==> src/rtl/axis_sample_fifo_if.sv <==
// axis_sample_fifo_if: sample capture / reader bus of the triplet FIFO.
// rd_ts exists only when SAMPLE_TIMESTAMP_EN is defined.
interface axis_sample_fifo_if #(parameter int DEPTH = 16);
    localparam int AW = $clog2(DEPTH);
    logic [15:0] x_data, y_data, z_data;
    logic capture, rd_req, clr_overflow;
    logic rd_valid, empty, full, overflow;
    logic [15:0] rd_x, rd_y, rd_z;
    logic [AW:0] count;
`ifdef SAMPLE_TIMESTAMP_EN
    logic [31:0] rd_ts;
    modport slave (input x_data, y_data, z_data, capture, rd_req, clr_overflow,
                   output rd_valid, rd_x, rd_y, rd_z, rd_ts, count, empty, full, overflow);
    modport master (output x_data, y_data, z_data, capture, rd_req, clr_overflow,
                    input rd_valid, rd_x, rd_y, rd_z, rd_ts, count, empty, full, overflow);
`else
    modport slave (input x_data, y_data, z_data, capture, rd_req, clr_overflow,
                   output rd_valid, rd_x, rd_y, rd_z, count, empty, full, overflow);
    modport master (output x_data, y_data, z_data, capture, rd_req, clr_overflow,
                    input rd_valid, rd_x, rd_y, rd_z, count, empty, full, overflow);
`endif
endinterface

==> src/rtl/axis_sample_fifo.sv <==
// axis_sample_fifo: circular FIFO of x/y/z sample triplets with sticky overflow.
// Define SAMPLE_TIMESTAMP_EN to store a 32-bit cycle stamp with each triplet.
module axis_sample_fifo #(
    parameter int DEPTH = 16
) (
    input logic sys_clk,
    input logic rst_n,
    axis_sample_fifo_if.slave bus
);
    localparam int AW = $clog2(DEPTH);
`ifdef SAMPLE_TIMESTAMP_EN
    localparam int W = 80;
`else
    localparam int W = 48;
`endif
    logic run;
    logic [AW-1:0] wp, rp;
    logic [AW:0] cnt, cnt_nxt;
    logic do_wr, do_rd, drop;
    logic valid_q, empty_q, full_q, ovf_q;
    logic [W-1:0] mem [DEPTH];
    logic [W-1:0] din, rd_q;
`ifdef SAMPLE_TIMESTAMP_EN
    logic [31:0] ts;
    always_ff @(posedge sys_clk or negedge rst_n)
        if (!rst_n) ts <= '0;
        else ts <= ts + 32'd1;
    assign din = {ts, bus.x_data, bus.y_data, bus.z_data};
    assign bus.rd_ts = rd_q[79:48];
`else
    assign din = {bus.x_data, bus.y_data, bus.z_data};
`endif
    // run holds off any transfer on the edge that releases reset
    always_comb begin
        do_rd = run && bus.rd_req && !empty_q;
        do_wr = run && bus.capture && (!full_q || do_rd);
        drop = run && bus.capture && full_q && !do_rd;
        cnt_nxt = cnt + (AW+1)'(do_wr) - (AW+1)'(do_rd);
    end
    always_ff @(posedge sys_clk)
        if (do_wr) mem[wp] <= din;
    always_ff @(posedge sys_clk or negedge rst_n) begin
        if (!rst_n) begin
            run <= 1'b0;
            wp <= '0;
            rp <= '0;
            cnt <= '0;
            empty_q <= 1'b1;
            full_q <= 1'b0;
            ovf_q <= 1'b0;
            valid_q <= 1'b0;
            rd_q <= '0;
        end else begin
            run <= 1'b1;
            cnt <= cnt_nxt;
            empty_q <= cnt_nxt == '0;
            full_q <= cnt_nxt == (AW+1)'(DEPTH);
            ovf_q <= drop ? 1'b1 : bus.clr_overflow ? 1'b0 : ovf_q;
            valid_q <= do_rd;
            if (do_wr) wp <= wp + AW'(1);
            if (do_rd) begin
                rp <= rp + AW'(1);
                rd_q <= mem[rp];
            end
        end
    end
    assign {bus.rd_x, bus.rd_y, bus.rd_z} = rd_q[47:0];
    assign bus.rd_valid = valid_q;
    assign bus.count = cnt;
    assign bus.empty = empty_q;
    assign bus.full = full_q;
    assign bus.overflow = ovf_q;
endmodule

==> src/flat_wrapper.sv <==
// flat-port wrapper written by rule: the top's interface ports become plain ports
module axis_sample_fifo_flat 
#(
    parameter int DEPTH = 16
)
  (sys_clk, rst_n, bus_x_data, bus_y_data, bus_z_data, bus_capture, bus_rd_req, bus_clr_overflow, bus_rd_valid, bus_rd_x, bus_rd_y, bus_rd_z, bus_count, bus_empty, bus_full, bus_overflow);
  axis_sample_fifo_if #(.DEPTH(DEPTH)) bus_i ();
  input logic sys_clk;
  input logic rst_n;
  input wire logic [$bits(bus_i.x_data)-1:0] bus_x_data;
  input wire logic [$bits(bus_i.y_data)-1:0] bus_y_data;
  input wire logic [$bits(bus_i.z_data)-1:0] bus_z_data;
  input wire logic [$bits(bus_i.capture)-1:0] bus_capture;
  input wire logic [$bits(bus_i.rd_req)-1:0] bus_rd_req;
  input wire logic [$bits(bus_i.clr_overflow)-1:0] bus_clr_overflow;
  output wire logic [$bits(bus_i.rd_valid)-1:0] bus_rd_valid;
  output wire logic [$bits(bus_i.rd_x)-1:0] bus_rd_x;
  output wire logic [$bits(bus_i.rd_y)-1:0] bus_rd_y;
  output wire logic [$bits(bus_i.rd_z)-1:0] bus_rd_z;
  output wire logic [$bits(bus_i.count)-1:0] bus_count;
  output wire logic [$bits(bus_i.empty)-1:0] bus_empty;
  output wire logic [$bits(bus_i.full)-1:0] bus_full;
  output wire logic [$bits(bus_i.overflow)-1:0] bus_overflow;
  assign bus_i.x_data = bus_x_data;
  assign bus_i.y_data = bus_y_data;
  assign bus_i.z_data = bus_z_data;
  assign bus_i.capture = bus_capture;
  assign bus_i.rd_req = bus_rd_req;
  assign bus_i.clr_overflow = bus_clr_overflow;
  assign bus_rd_valid = bus_i.rd_valid;
  assign bus_rd_x = bus_i.rd_x;
  assign bus_rd_y = bus_i.rd_y;
  assign bus_rd_z = bus_i.rd_z;
  assign bus_count = bus_i.count;
  assign bus_empty = bus_i.empty;
  assign bus_full = bus_i.full;
  assign bus_overflow = bus_i.overflow;
  axis_sample_fifo #(.DEPTH(DEPTH)) u_core (.sys_clk(sys_clk), .rst_n(rst_n), .bus(bus_i));
endmodule
==> config.mk <==
export PLATFORM = ihp-sg13g2
export DESIGN_NAME = axis_sample_fifo_flat
export DESIGN_NICKNAME = d
export VERILOG_FILES = /design/src/rtl/axis_sample_fifo_if.sv /design/src/rtl/axis_sample_fifo.sv /design/src/flat_wrapper.sv
export SDC_FILE = /design/constraint.sdc
export NUM_CORES = 1
export LEC_CHECK = 0
export BUFFER_PORTS_ARGS = -buffer_cell sg13g2_buf_2
export CORE_MARGIN = 20
export CORE_UTILIZATION = 60
export DETAILED_ROUTE_END_ITERATION = 10
export PLACE_DENSITY_LB_ADDON = 0.08
export REMOVE_ABC_BUFFERS = 1
export SETUP_SLACK_MARGIN = 0.15
export SLEW_MARGIN = 20
export SYNTH_ARGS = -nofsm -noshare
export SYNTH_HDL_FRONTEND = slang
export SYNTH_SLANG_ARGS = --single-unit
==> constraint.sdc <==
create_clock -name sys_clk -period 2.87 [get_ports sys_clk]
set_input_delay 0.574 -clock sys_clk [delete_from_list [all_inputs] [get_ports sys_clk]]
set_output_delay 0.574 -clock sys_clk [all_outputs]
set_load 0.02 [all_outputs]
==> flow_metrics.env, run 1 <==
export IMPL_rr_worst_depth=7
export IMPL_wl_metal4_um=1944
export IMPL_hp_class="register to register"
export IMPL_p_switching_mw=8.684
export IMPL_via_count=21430
export IMPL_post_route_drc_count=0
export IMPL_slew_viol_final=0
export IMPL_crit_fanout=8
export IMPL_syn_instance_count=2437
export IMPL_grt_total_usage_pct=10.90
export IMPL_synthTopCellsByArea="dfrbpq_1 59%, mux2_1 21%, mux4_1 10%"
export IMPL_hold_ws_ns=0.3122
export IMPL_maxCapViolCount=0
export IMPL_wl_um=120700
export IMPL_placementRows=89
export IMPL_h_tree_depth=4
export IMPL_hold_viol_final=0
export IMPL_relSlewSlack_pct=70.31
export IMPL_clock_sinks=834
export IMPL_clkLatencyLatePin_ns=0.35
export IMPL_power_density_mw_per_mm2=538.7
export IMPL_switching_share_pct=19.93
export IMPL_cts_buffers=122
export IMPL_setup_viol=0
export IMPL_cp_end_kind="register"
export IMPL_fin_crit_sh_pct=67.55
export IMPL_min_delay_start="u_core.rd_q[39]$_DFFE_PN0P_"
export IMPL_die_h_um=379.5
export IMPL_synth_avg_cell_area_um2=28.37
export IMPL_cts_path_max_buffers=3
export IMPL_crit_arrival_ns=2.16
export IMPL_cts_tree="built"
export IMPL_die_w_um=379.5
export IMPL_layout_drive_gt1_share_pct=8.659
export IMPL_p_leak_nw=2679
export IMPL_seq_area_frac_synth_pct=59.09
export IMPL_synth_largest_area_cell="dfrbpq_1"
export IMPL_seqPwrFrac_pct=54.7
export IMPL_synth_seq_cells=834
export IMPL_grt_first_pass_wirelength_um=183900
export IMPL_boundaryPins=110
export IMPL_cts_hold_repair_buffers=0
export IMPL_wl_metal2_um=64950
export IMPL_reg2reg_to="u_core.rd_q[36]$_DFFE_PN0P_"
export IMPL_cts_setup_buffers=0
export IMPL_drt_first_pass_iters=5
export IMPL_worst_slew_pin_slew_ns=0.7446
export IMPL_root_buffer="buf_16"
export IMPL_worst_ir_drop_vdd_mv=7.417
export IMPL_port_buffers=109
export IMPL_ys_types=29
export IMPL_fp_dieArea_mm2=0.1440
export IMPL_status="complete, but fails checks"
export IMPL_fmax_mhz=515.8
export IMPL_initial_utilization_pct=60.65
export IMPL_grt_overflow=0
export IMPL_pwr_share_comb_pct=22.5
export IMPL_ys_warn_count=1
export IMPL_viasPerCell=6.103
export IMPL_synth_ff_type="dfrbpq_1"
export IMPL_required_ns=3.10
export IMPL_worstSetupPathType="primary input to register"
export IMPL_top_layer_used="Metal4"
export IMPL_holdPathEnd="u_core.rd_q[39]$_DFFE_PN0P_"
export IMPL_gp_congestion=0.4759
export IMPL_cp_start_kind="primary input"
export IMPL_syn_to_final_growth_pct=17.00
export IMPL_wl_per_cell_um=34.38
export IMPL_grt_start_max_net_pins=17
export IMPL_synthDominantCellAreaShare_pct=59.09
export IMPL_synth_most_common_cell="dfrbpq_1"
export IMPL_place_hpwl_um=89590
export IMPL_cts_resized=0
export IMPL_r2r_slack_ns=0.96
export IMPL_period_needed_ns=1.939
export IMPL_fin_skew_ns=0.008856
export IMPL_antennaDiodeCount=0
export IMPL_nets=3558
export IMPL_yosys_top_cells_count="834 x dfrbpq_1, 816 x mux2_1, 186 x mux4_1"
export IMPL_drtAntennaViolNets=0
export IMPL_netlist_area_mm2=0.06915
export IMPL_drv_fanout=1
export IMPL_grt_pass1_vias=23900
export IMPL_rsz0062_at_grt="no"
export IMPL_path_clk_slew_ns=0.02
export IMPL_pwr_share_clk_pct=22.8
export IMPL_internal_power_mw=34.89
export IMPL_metal3_length_um=53800
export IMPL_failed_checks="max-fanout violations"
export IMPL_whs_path_depth=2
export IMPL_nWellTaps=0
export IMPL_grt_antenna_before_repair=0
export IMPL_first_iter_violations=818
export IMPL_final_core_util_pct=70.96
export IMPL_r2r_start="u_core.rp[3]$_DFFE_PN0P_"
export IMPL_fp_coreArea_mm2=0.1140
==> cell families (layout without fill, tap and decap cells) <==
| group | after synthesis | after routing | share of synthesized area [%] |
|---|---|---|---|
| compound gates | 100 | 100 | 1.459 |
| xor+xnor | 12 | 12 | 0.2519 |
| buf+inv | 292 | 598 | 5.167 |
| flops | 834 | 834 | 59.09 |
| mux | 1002 | 1002 | 31.66 |
| other cells | 1 | 769 | 0.01050 |
| simple gates | 196 | 196 | 2.364 |
==> registers in the layout, summed over array words and instances (netlist names), 4 cells and up <==
name              cells
u_core.mem          768
u_core.wp             4
u_core.rp             4
u_core.bus.count      5
u_core.rd_q          48
==> power by group through the flow <==
stage                     Clock, mW  Sequential, mW  Combinational [mW]
final                          9.94            23.8                9.80
after global routing           10.4            24.2                10.5
after CTS                      9.99            23.9                9.85
after detailed placement          0            24.0                9.76
after global placement            0            23.8                9.61
after floorplan                   0            23.9                8.53
==> layer usage <==
metal / vias to the layer above / global-route usage, %
Metal5: - / 0
Metal4: 0 / 0.2605
Metal3: 247 / 17.66
Metal2: 10050 / 26.57
Metal1: 11130 / -
==> worst max-delay path by stage <==
stage               slack (ns)                      from                           to  cells past startpoint
global placement          0.59                bus_rd_req  u_core.rd_q[15]$_DFFE_PN0P_                      8
global route              0.80  u_core.rp[3]$_DFFE_PN0P_  u_core.rd_q[15]$_DFFE_PN0P_                      7
CTS                       0.93  u_core.rp[3]$_DFFE_PN0P_  u_core.rd_q[15]$_DFFE_PN0P_                      7
detailed placement        0.58                bus_rd_req  u_core.rd_q[15]$_DFFE_PN0P_                      8
floorplan                -3.69  u_core.rp[0]$_DFFE_PN0P_   u_core.rd_q[0]$_DFFE_PN0P_                      4
finish                    0.93                bus_rd_req   u_core.rd_q[6]$_DFFE_PN0P_                      7
==> area by class of cell <==
cell class              instances  area, µm²
fillers                      4609      33100
tie cells                     769       5581
clock buffers                 130       5897
multi-input cells            1310      24710
inverters                       8      43.55
repair buffers                460       3812
flip-flops and latches        834      40860
==> placed cells by master (no fill, tap or decap) <==
| cell type | n |
|---|---|
| nand2_2 | 2 |
| a22oi_1 | 53 |
| nor2b_1 | 9 |
| buf_8 | 7 |
| a21o_1 | 2 |
| a21oi_1 | 7 |
| nor3_1 | 2 |
| nor2_2 | 1 |
| nand3_1 | 46 |
| mux2_1 | 816 |
| buf_16 | 130 |
| nor2_1 | 23 |
| tiehi | 769 |
| inv_1 | 8 |
| nor3_2 | 2 |
| and3_1 | 2 |
| mux4_1 | 186 |
| nand2b_1 | 12 |
| buf_4 | 12 |
| xnor2_1 | 12 |
| nand2_1 | 80 |
| o21ai_1 | 38 |
| nor4_1 | 4 |
| buf_2 | 150 |
| dfrbpq_1 | 834 |
| nand4_1 | 3 |
| and2_1 | 9 |
| nand3b_1 | 1 |
| buf_1 | 291 |
==> worst max-delay path, stage by stage <==
cell and delay [ns]:
buf_2 0.07, nand3_1 0.10, buf_1 0.17, nor3_1 0.60, buf_1 0.40, a22oi_1 0.15
nand3_1 0.08
==> stage by stage <==
stage / worst slack [ns] / setup TNS (ns) / area [µm²] / power (mW) / std cells
after detailed placement: 0.5794 / 0 / 75010 / 33.74 / 3381
after floorplan: -3.693 / -295.31 / 71190 / 32.42 / 2921
after global routing: 0.7973 / 0 / 80900 / 45.06 / 3511
after global placement: 0.5911 / 0 / 75010 / 33.38 / 3381
after CTS: 0.9272 / 0 / 80900 / 43.71 / 3511
final: 0.9314 / 0 / 80900 / 43.58 / 3511
Power figures use the tool's default switching activity.
==> inputs of run 2 (changes only) <==
--- a/config.mk
+++ b/config.mk
@@ -5,6 +5,7 @@
 export SDC_FILE = /design/constraint.sdc
 export NUM_CORES = 1
 export LEC_CHECK = 0
+export ABC_AREA = 1
 export BUFFER_PORTS_ARGS = -buffer_cell sg13g2_buf_2
 export CORE_MARGIN = 20
 export CORE_UTILIZATION = 60
==> constraint.sdc (replaced) <==
create_clock -name sys_clk -period 1.9 [get_ports sys_clk]
set_input_delay 0.38 -clock sys_clk [delete_from_list [all_inputs] [get_ports sys_clk]]
set_output_delay 0.38 -clock sys_clk [all_outputs]
set_load 0.02 [all_outputs]
==> run 2 against run 1 <==
Effect of this change:
- the run still ends with max-fanout violations unresolved
- synthesized cell count is 75% higher
- area after synthesis up 2.7%
- hold slack lost 0.089 ns
- sequential share of layout area down 2.6 points
- critical path depth increased by 2
- highest routed layer is now Metal5
==> flow_metrics.env, run 2 <==
export IMPL_synth_avg_cell_area_um2=16.61
export IMPL_maxCapViolCount=0
export IMPL_syn_instance_count=4276
export IMPL_worstSetupPathType="register to register"
export IMPL_port_buffers=109
export IMPL_worst_ir_drop_vdd_mv=21.75
export IMPL_synth_most_common_cell="nand2_1"
export IMPL_placementRows=90
export IMPL_synth_largest_area_cell="dfrbpq_1"
export IMPL_grt_pass1_vias=32420
export IMPL_viasPerCell=5.858
export IMPL_synth_seq_cells=834
export IMPL_grt_first_pass_wirelength_um=228700
export IMPL_failed_checks="max-fanout violations"
export IMPL_grt_total_usage_pct=12.95
export IMPL_seq_area_frac_synth_pct=57.51
export IMPL_internal_power_mw=50.19
export IMPL_switching_share_pct=25.94
export IMPL_syn_to_final_growth_pct=19.97
export IMPL_holdPathEnd="u_core.bus.overflow$_DFFE_PN0P_"
export IMPL_initial_utilization_pct=60.76
export IMPL_drv_fanout=1
export IMPL_metal3_length_um=68180
export IMPL_cts_buffers=122
export IMPL_fin_crit_sh_pct=84.77
export IMPL_crit_fanout=8
export IMPL_h_tree_depth=4
export IMPL_p_total_mw=67.78
export IMPL_nets=5620
export IMPL_final_area_mm2=0.08523
export IMPL_grt_antenna_before_repair=0
export IMPL_final_common_cell="nand2_1"
export IMPL_largest_reg_flops=768
export IMPL_largest_register="u_core.mem"
export IMPL_synthTopCellsByArea="dfrbpq_1 58%, o21ai_1 10%, nand2_1 10%"
export IMPL_die_h_um=384.1
export IMPL_wl_metal4_um=5642
export IMPL_place_hpwl_um=111400
export IMPL_status="complete, but fails checks"
export IMPL_die_w_um=384.1
export IMPL_fp_coreArea_mm2=0.1169
export IMPL_r2r_slack_ns=0.29
export IMPL_layout_common_cells="974 x nand2_1, 833 x dfrbpq_1, 781 x o21ai_1, 769 x tiehi, 463 x buf_1"
export IMPL_worst_slew_pin_slew_ns=0.3707
export IMPL_rsz0062_at_grt="no"
export IMPL_netlist_area_mm2=0.07104
export IMPL_antennaDiodeCount=0
export IMPL_reg2reg_to="u_core.rd_q[40]$_DFFE_PN0P_"
export IMPL_clkLatencyLatePin_ns=0.36
export IMPL_crit_arrival_ns=1.83
export IMPL_hp_class="primary input to register"
export IMPL_cp_end_kind="register"
export IMPL_required_ns=2.12
export IMPL_synthDominantCellAreaShare_pct=57.51
export IMPL_rr_worst_depth=9
export IMPL_pwr_share_clk_pct=22.2
export IMPL_cts_hold_repair_buffers=0
export IMPL_synth_ff_type="dfrbpq_1"
export IMPL_min_delay_start="bus_clr_overflow"
export IMPL_first_iter_violations=1784
export IMPL_relSlewSlack_pct=85.22
export IMPL_gp_congestion=0.4790
export IMPL_wl_per_cell_um=26.92
export IMPL_grt_overflow=0
export IMPL_power_density_mw_per_mm2=795.2
export IMPL_slew_viol_final=0
export IMPL_drt_first_pass_iters=5
export IMPL_drtAntennaViolNets=0
export IMPL_wl_um=150000
export IMPL_p_leak_nw=2501
export IMPL_layout_drive_gt1_share_pct=8.469
export IMPL_crit_start="u_core.rp[0]$_DFFE_PN0P_"
export IMPL_post_route_drc_count=0
export IMPL_cts_tree="built"
export IMPL_ys_types=32
export IMPL_setup_viol=0
export IMPL_seqPwrFrac_pct=53.4
export IMPL_grt_start_max_net_pins=17
export IMPL_hold_viol_final=0
export IMPL_cts_path_max_buffers=3
export IMPL_root_buffer="buf_16"
export IMPL_fillers=5348
export IMPL_fmax_mhz=620.9
export IMPL_fin_skew_ns=0.01105
export IMPL_p_switching_mw=17.58
export IMPL_pwr_share_comb_pct=24.4
export IMPL_clock_sinks=834
export IMPL_boundaryPins=110
export IMPL_whs_path_depth=3
export IMPL_wl_metal2_um=76130
export IMPL_path_clk_slew_ns=0.02
export IMPL_place_area_mm2=0.07924
export IMPL_nWellTaps=0
export IMPL_yosys_top_cells_count="975 x nand2_1, 834 x dfrbpq_1, 781 x o21ai_1"
export IMPL_cp_start_kind="register"
export IMPL_ys_warn_count=1
export IMPL_r2r_start="u_core.rp[0]$_DFFE_PN0P_"
export IMPL_period_needed_ns=1.611
export IMPL_fp_dieArea_mm2=0.1475
export IMPL_via_count=32640
## run 2: per-layer routing
metal / vias to the layer above / global-route usage, % / share of wire [%]
Metal2: 15040 / 31.07 / 51
Metal4: 10 / 0.2015 / 3.8
Metal5: - / 0 / 0.046
Metal1: 16730 / - / -
Metal3: 872 / 21.45 / 45
## run 2: cell families after synthesis
group	after synthesis	synth area share [%]
flops	834	57.51
xor+xnor	9	0.1839
mux	1	0.02554
other cells	1	0.01022
simple gates	1917	22.02
compound gates	1023	13.29
buf+inv	491	6.955
## run 2: power by group through the flow
stage | sequential (mW) | clock (mW) | combinational, mW
after floorplan | 36.1 | 0 | 10.5
after global placement | 36.2 | 0 | 15.7
after detailed placement | 36.3 | 0 | 16.2
after CTS | 36.1 | 15.1 | 16.3
after global routing | 36.7 | 15.7 | 18.4
final | 36.2 | 15.1 | 16.5
## run 2: worst max-delay path: stages, from the launching register on
cell and delay [ns]:
dfrbpq_1 0.29, buf_2 0.20, buf_1 0.23, buf_1 0.22, buf_1 0.14, nand2b_1 0.07, nand3_1 0.05, nand3_1 0.11
nand3_1 0.09, a22oi_1 0.07
## run 2: layout make-up
class	count	area, µm²	area share, %
clock buffers	130	5897	6.919
inverters	108	591.5	0.6940
multi-input cells	2950	25240	29.61
flip-flops and latches	834	40860	47.94
tie cells	769	5581	6.548
repair buffers	782	7063	8.287
## run 2: how the worst max path moves through the flow
stage,cells past startpoint,endpoint
after floorplan,10,u_core.rd_q[0]$_DFFE_PN0P_
after global placement,10,u_core.mem[15][11]$_DFFE_PP_
after detailed placement,11,u_core.mem[3][45]$_DFFE_PP_
after CTS,10,u_core.rd_q[37]$_DFFE_PN0P_
after global routing,9,u_core.mem[7][12]$_DFFE_PP_
final,9,u_core.rd_q[40]$_DFFE_PN0P_
## run 2: metrics by stage
step / TNS (ns) / setup WS (ns) / hold slack (ns) / std cells / utilization [%]
4_1_cts: 0 / 0.1824 / 0.1483 / 5568 / 72.82
5_1_grt: 0 / 0.1470 / 0.1475 / 5573 / 72.90
3_3_place_gp: 0 / 0.1100 / 0.2740 / 5438 / 67.78
3_5_place_dp: 0 / 0.05692 / 0.2786 / 5438 / 67.78
6_report: 0 / 0.2894 / 0.2232 / 5573 / 72.90
2_1_floorplan: -1456.32 / -4.675 / 0.2657 / 4661 / -
## run 2: timing repair
action,4_1_cts,5_1_grt
gates cloned,0,0
resized for setup,1,22
setup endpoints to repair,1,104
setup buffers,0,5
pin swaps,0,2
==> inputs of run 3 (changes only) <==
--- a/config.mk
+++ b/config.mk
@@ -8,7 +8,7 @@
 export ABC_AREA = 1
 export BUFFER_PORTS_ARGS = -buffer_cell sg13g2_buf_2
 export CORE_MARGIN = 20
-export CORE_UTILIZATION = 60
+export CORE_UTILIZATION = 55
 export DETAILED_ROUTE_END_ITERATION = 10
 export PLACE_DENSITY_LB_ADDON = 0.08
 export REMOVE_ABC_BUFFERS = 1
==> constraint.sdc (replaced) <==
create_clock -name sys_clk -period 1.4 [get_ports sys_clk]
set_input_delay 0.28 -clock sys_clk [delete_from_list [all_inputs] [get_ports sys_clk]]
set_output_delay 0.28 -clock sys_clk [all_outputs]
set_load 0.02 [all_outputs]
==> run 3 against run 2 <==
Effect of this change:
- the run ends with max-fanout violations, negative setup slack unresolved
- sequential power increased by 36%
- global-route usage down 0.68 points
- core utilization decreased by 0.65 points
- count of clock-buffer cells in the layout stayed put
- critical endpoint is now u_core.mem[0][29]$_DFFE_PP_
- highest routed layer unchanged
==> flow_metrics.env, run 3 (same netlist as run 2, synthesis figures left out) <==
export IMPL_die_w_um=399.4
export IMPL_required_ns=1.62
export IMPL_switching_share_pct=25.69
export IMPL_failed_checks="max-fanout violations, negative setup slack"
export IMPL_seqPwrFrac_pct=51.6
export IMPL_first_iter_violations=1769
export IMPL_layout_drive_gt1_share_pct=14.51
export IMPL_slew_viol_final=0
export IMPL_power_density_mw_per_mm2=1033
export IMPL_final_area_mm2=0.09217
export IMPL_wl_metal4_um=4879
export IMPL_internal_power_mw=70.75
export IMPL_fmax_mhz=652.5
export IMPL_grt_pass1_vias=32570
export IMPL_root_buffer="buf_16"
export IMPL_pwr_share_comb_pct=26.8
export IMPL_fin_crit_sh_pct=109.5
export IMPL_initial_utilization_pct=55.69
export IMPL_crit_fanout=8
export IMPL_period_needed_ns=1.533
export IMPL_syn_to_final_growth_pct=29.74
export IMPL_path_clk_slew_ns=0.03
export IMPL_grt_total_usage_pct=12.26
export IMPL_fp_dieArea_mm2=0.1595
export IMPL_crit_arrival_ns=1.75
export IMPL_cp_start_kind="register"
export IMPL_cts_hold_repair_buffers=0
export IMPL_viasPerCell=5.757
export IMPL_wl_um=154400
export IMPL_cts_tree="built"
export IMPL_worst_ir_drop_vdd_mv=29.87
export IMPL_setup_viol=432
export IMPL_gp_congestion=0.4792
export IMPL_place_hpwl_um=113800
export IMPL_wl_per_cell_um=27.09
export IMPL_drtAntennaViolNets=0
export IMPL_p_total_mw=95.21
export IMPL_p_switching_mw=24.46
export IMPL_hp_class="primary input to register"
export IMPL_p_leak_nw=2915
export IMPL_hold_viol_final=0
export IMPL_layout_common_cells="923 x nand2_1, 830 x dfrbpq_1, 781 x o21ai_1, 769 x tiehi, 456 x nand3_1"
export IMPL_worstSetupPathType="register to register"
export IMPL_clkLatencyLatePin_ns=0.36
export IMPL_setup_slack_ns=-0.1325
export IMPL_cts_path_max_buffers=3
export IMPL_clock_sinks=834
export IMPL_status="complete, but fails checks"
export IMPL_drv_fanout=1
export IMPL_largest_register="u_core.mem"
export IMPL_drt_first_pass_iters=6
export IMPL_maxCapViolCount=0
export IMPL_fin_skew_ns=0.01164
export IMPL_wl_metal2_um=80210
export IMPL_dp_slack_ns=-0.3917
export IMPL_die_h_um=399.4
export IMPL_cp_end_kind="register"
export IMPL_grt_start_max_net_pins=17
export IMPL_relSlewSlack_pct=86.24
export IMPL_metal3_length_um=69250
export IMPL_port_buffers=109
export IMPL_largest_reg_flops=768
export IMPL_nets=5745
export IMPL_placementRows=94
export IMPL_via_count=32810
export IMPL_post_route_drc_count=0
export IMPL_final_common_cell="nand2_1"
export IMPL_antennaDiodeCount=0
export IMPL_hold_ws_ns=0.1204
export IMPL_rsz0062_at_grt="yes"
export IMPL_boundaryPins=110
export IMPL_cts_buffers=122
export IMPL_place_area_mm2=0.08245
export IMPL_worst_slew_pin_slew_ns=0.3449
export IMPL_grt_overflow=0
export IMPL_h_tree_depth=4
export IMPL_setup_tns_ns=-23.29
export IMPL_fp_coreArea_mm2=0.1276
export IMPL_nWellTaps=0
export IMPL_grt_first_pass_wirelength_um=233000
export IMPL_pwr_share_clk_pct=21.6
export IMPL_grt_antenna_before_repair=0
run 3: cell types whose count changed in the layout (fill, tap and decap cells not counted), sizes merged:
cell	before	now
buf	912	1037
run 3: what timing repair did:
action	CTS	global route
endpoints found under the hold margin	0	0
setup buffers	25	29
pin swaps	11	8
gates resized for setup	157	219
setup endpoints to repair	807	824
run 3: final timing paths:
check | end | cells past startpoint | startpoint | slack [ns]
max | u_core.mem[0][29]$_DFFE_PP_ | 12 | u_core.run$_DFF_PN0_ | -0.13
min | u_core.bus.overflow$_DFFE_PN0P_ | 3 | bus_clr_overflow | 0.12
max reg2reg | u_core.mem[0][29]$_DFFE_PP_ | 12 | u_core.run$_DFF_PN0_ | -0.13
min reg2reg | u_core.mem[0][36]$_DFFE_PP_ | 2 | u_core.mem[0][36]$_DFFE_PP_ | 0.28
max in group asynchronous | u_core.rd_q[42]$_DFFE_PN0P_ | 2 | rst_n | 0.73
min in group asynchronous | u_core.run$_DFF_PN0_ | 1 | rst_n | 0.25
run 3: per-layer routing:
layer	global-route usage, %	vias up	part of all wire [%]
Metal1	-	17010	-
Metal2	29.43	15020	52
Metal3	20.35	767	45
Metal4	0.1368	4	3.2
Metal5	0	-	0.016
run 3: worst max-delay path, stage by stage (launching register included):
cell      delay (ns)
dfrbpq_2        0.19
nand3_1         0.12
buf_2           0.11
nand2_2         0.04
nand2_2         0.06
buf_8           0.09
buf_8           0.07
nor3_2          0.17
nand2_2         0.12
buf_4           0.13
buf_8           0.10
buf_8           0.09
o21ai_1         0.10
run 3: power groups by stage:
stage                     clock network [mW]  logic (mW)  registers (mW)
final                                   20.6        25.5            49.1
after global placement                     0        23.2            49.1
after floorplan                            0        13.0            48.9
after CTS                               20.6        24.8            49.1
after global routing                    21.4        28.2            49.8
after detailed placement                   0        23.8            49.3
run 3: final cells by class:
class                      count  area (µm²)
sequential                   834       40860
fill                        5722       35400
tie                          769        5581
multi-input combinational   2950       25440
timing repair buffer         907       13800
inverter                     108       595.1
clock buffer                 130        5897
run 3: metrics by stage:
stage / instances / utilization, %
3_5_place_dp: 5514 / 64.63
6_report: 5698 / 72.25
4_1_cts: 5669 / 70.33
3_3_place_gp: 5511 / 64.61
2_1_floorplan: 4661 / -
5_1_grt: 5698 / 72.25
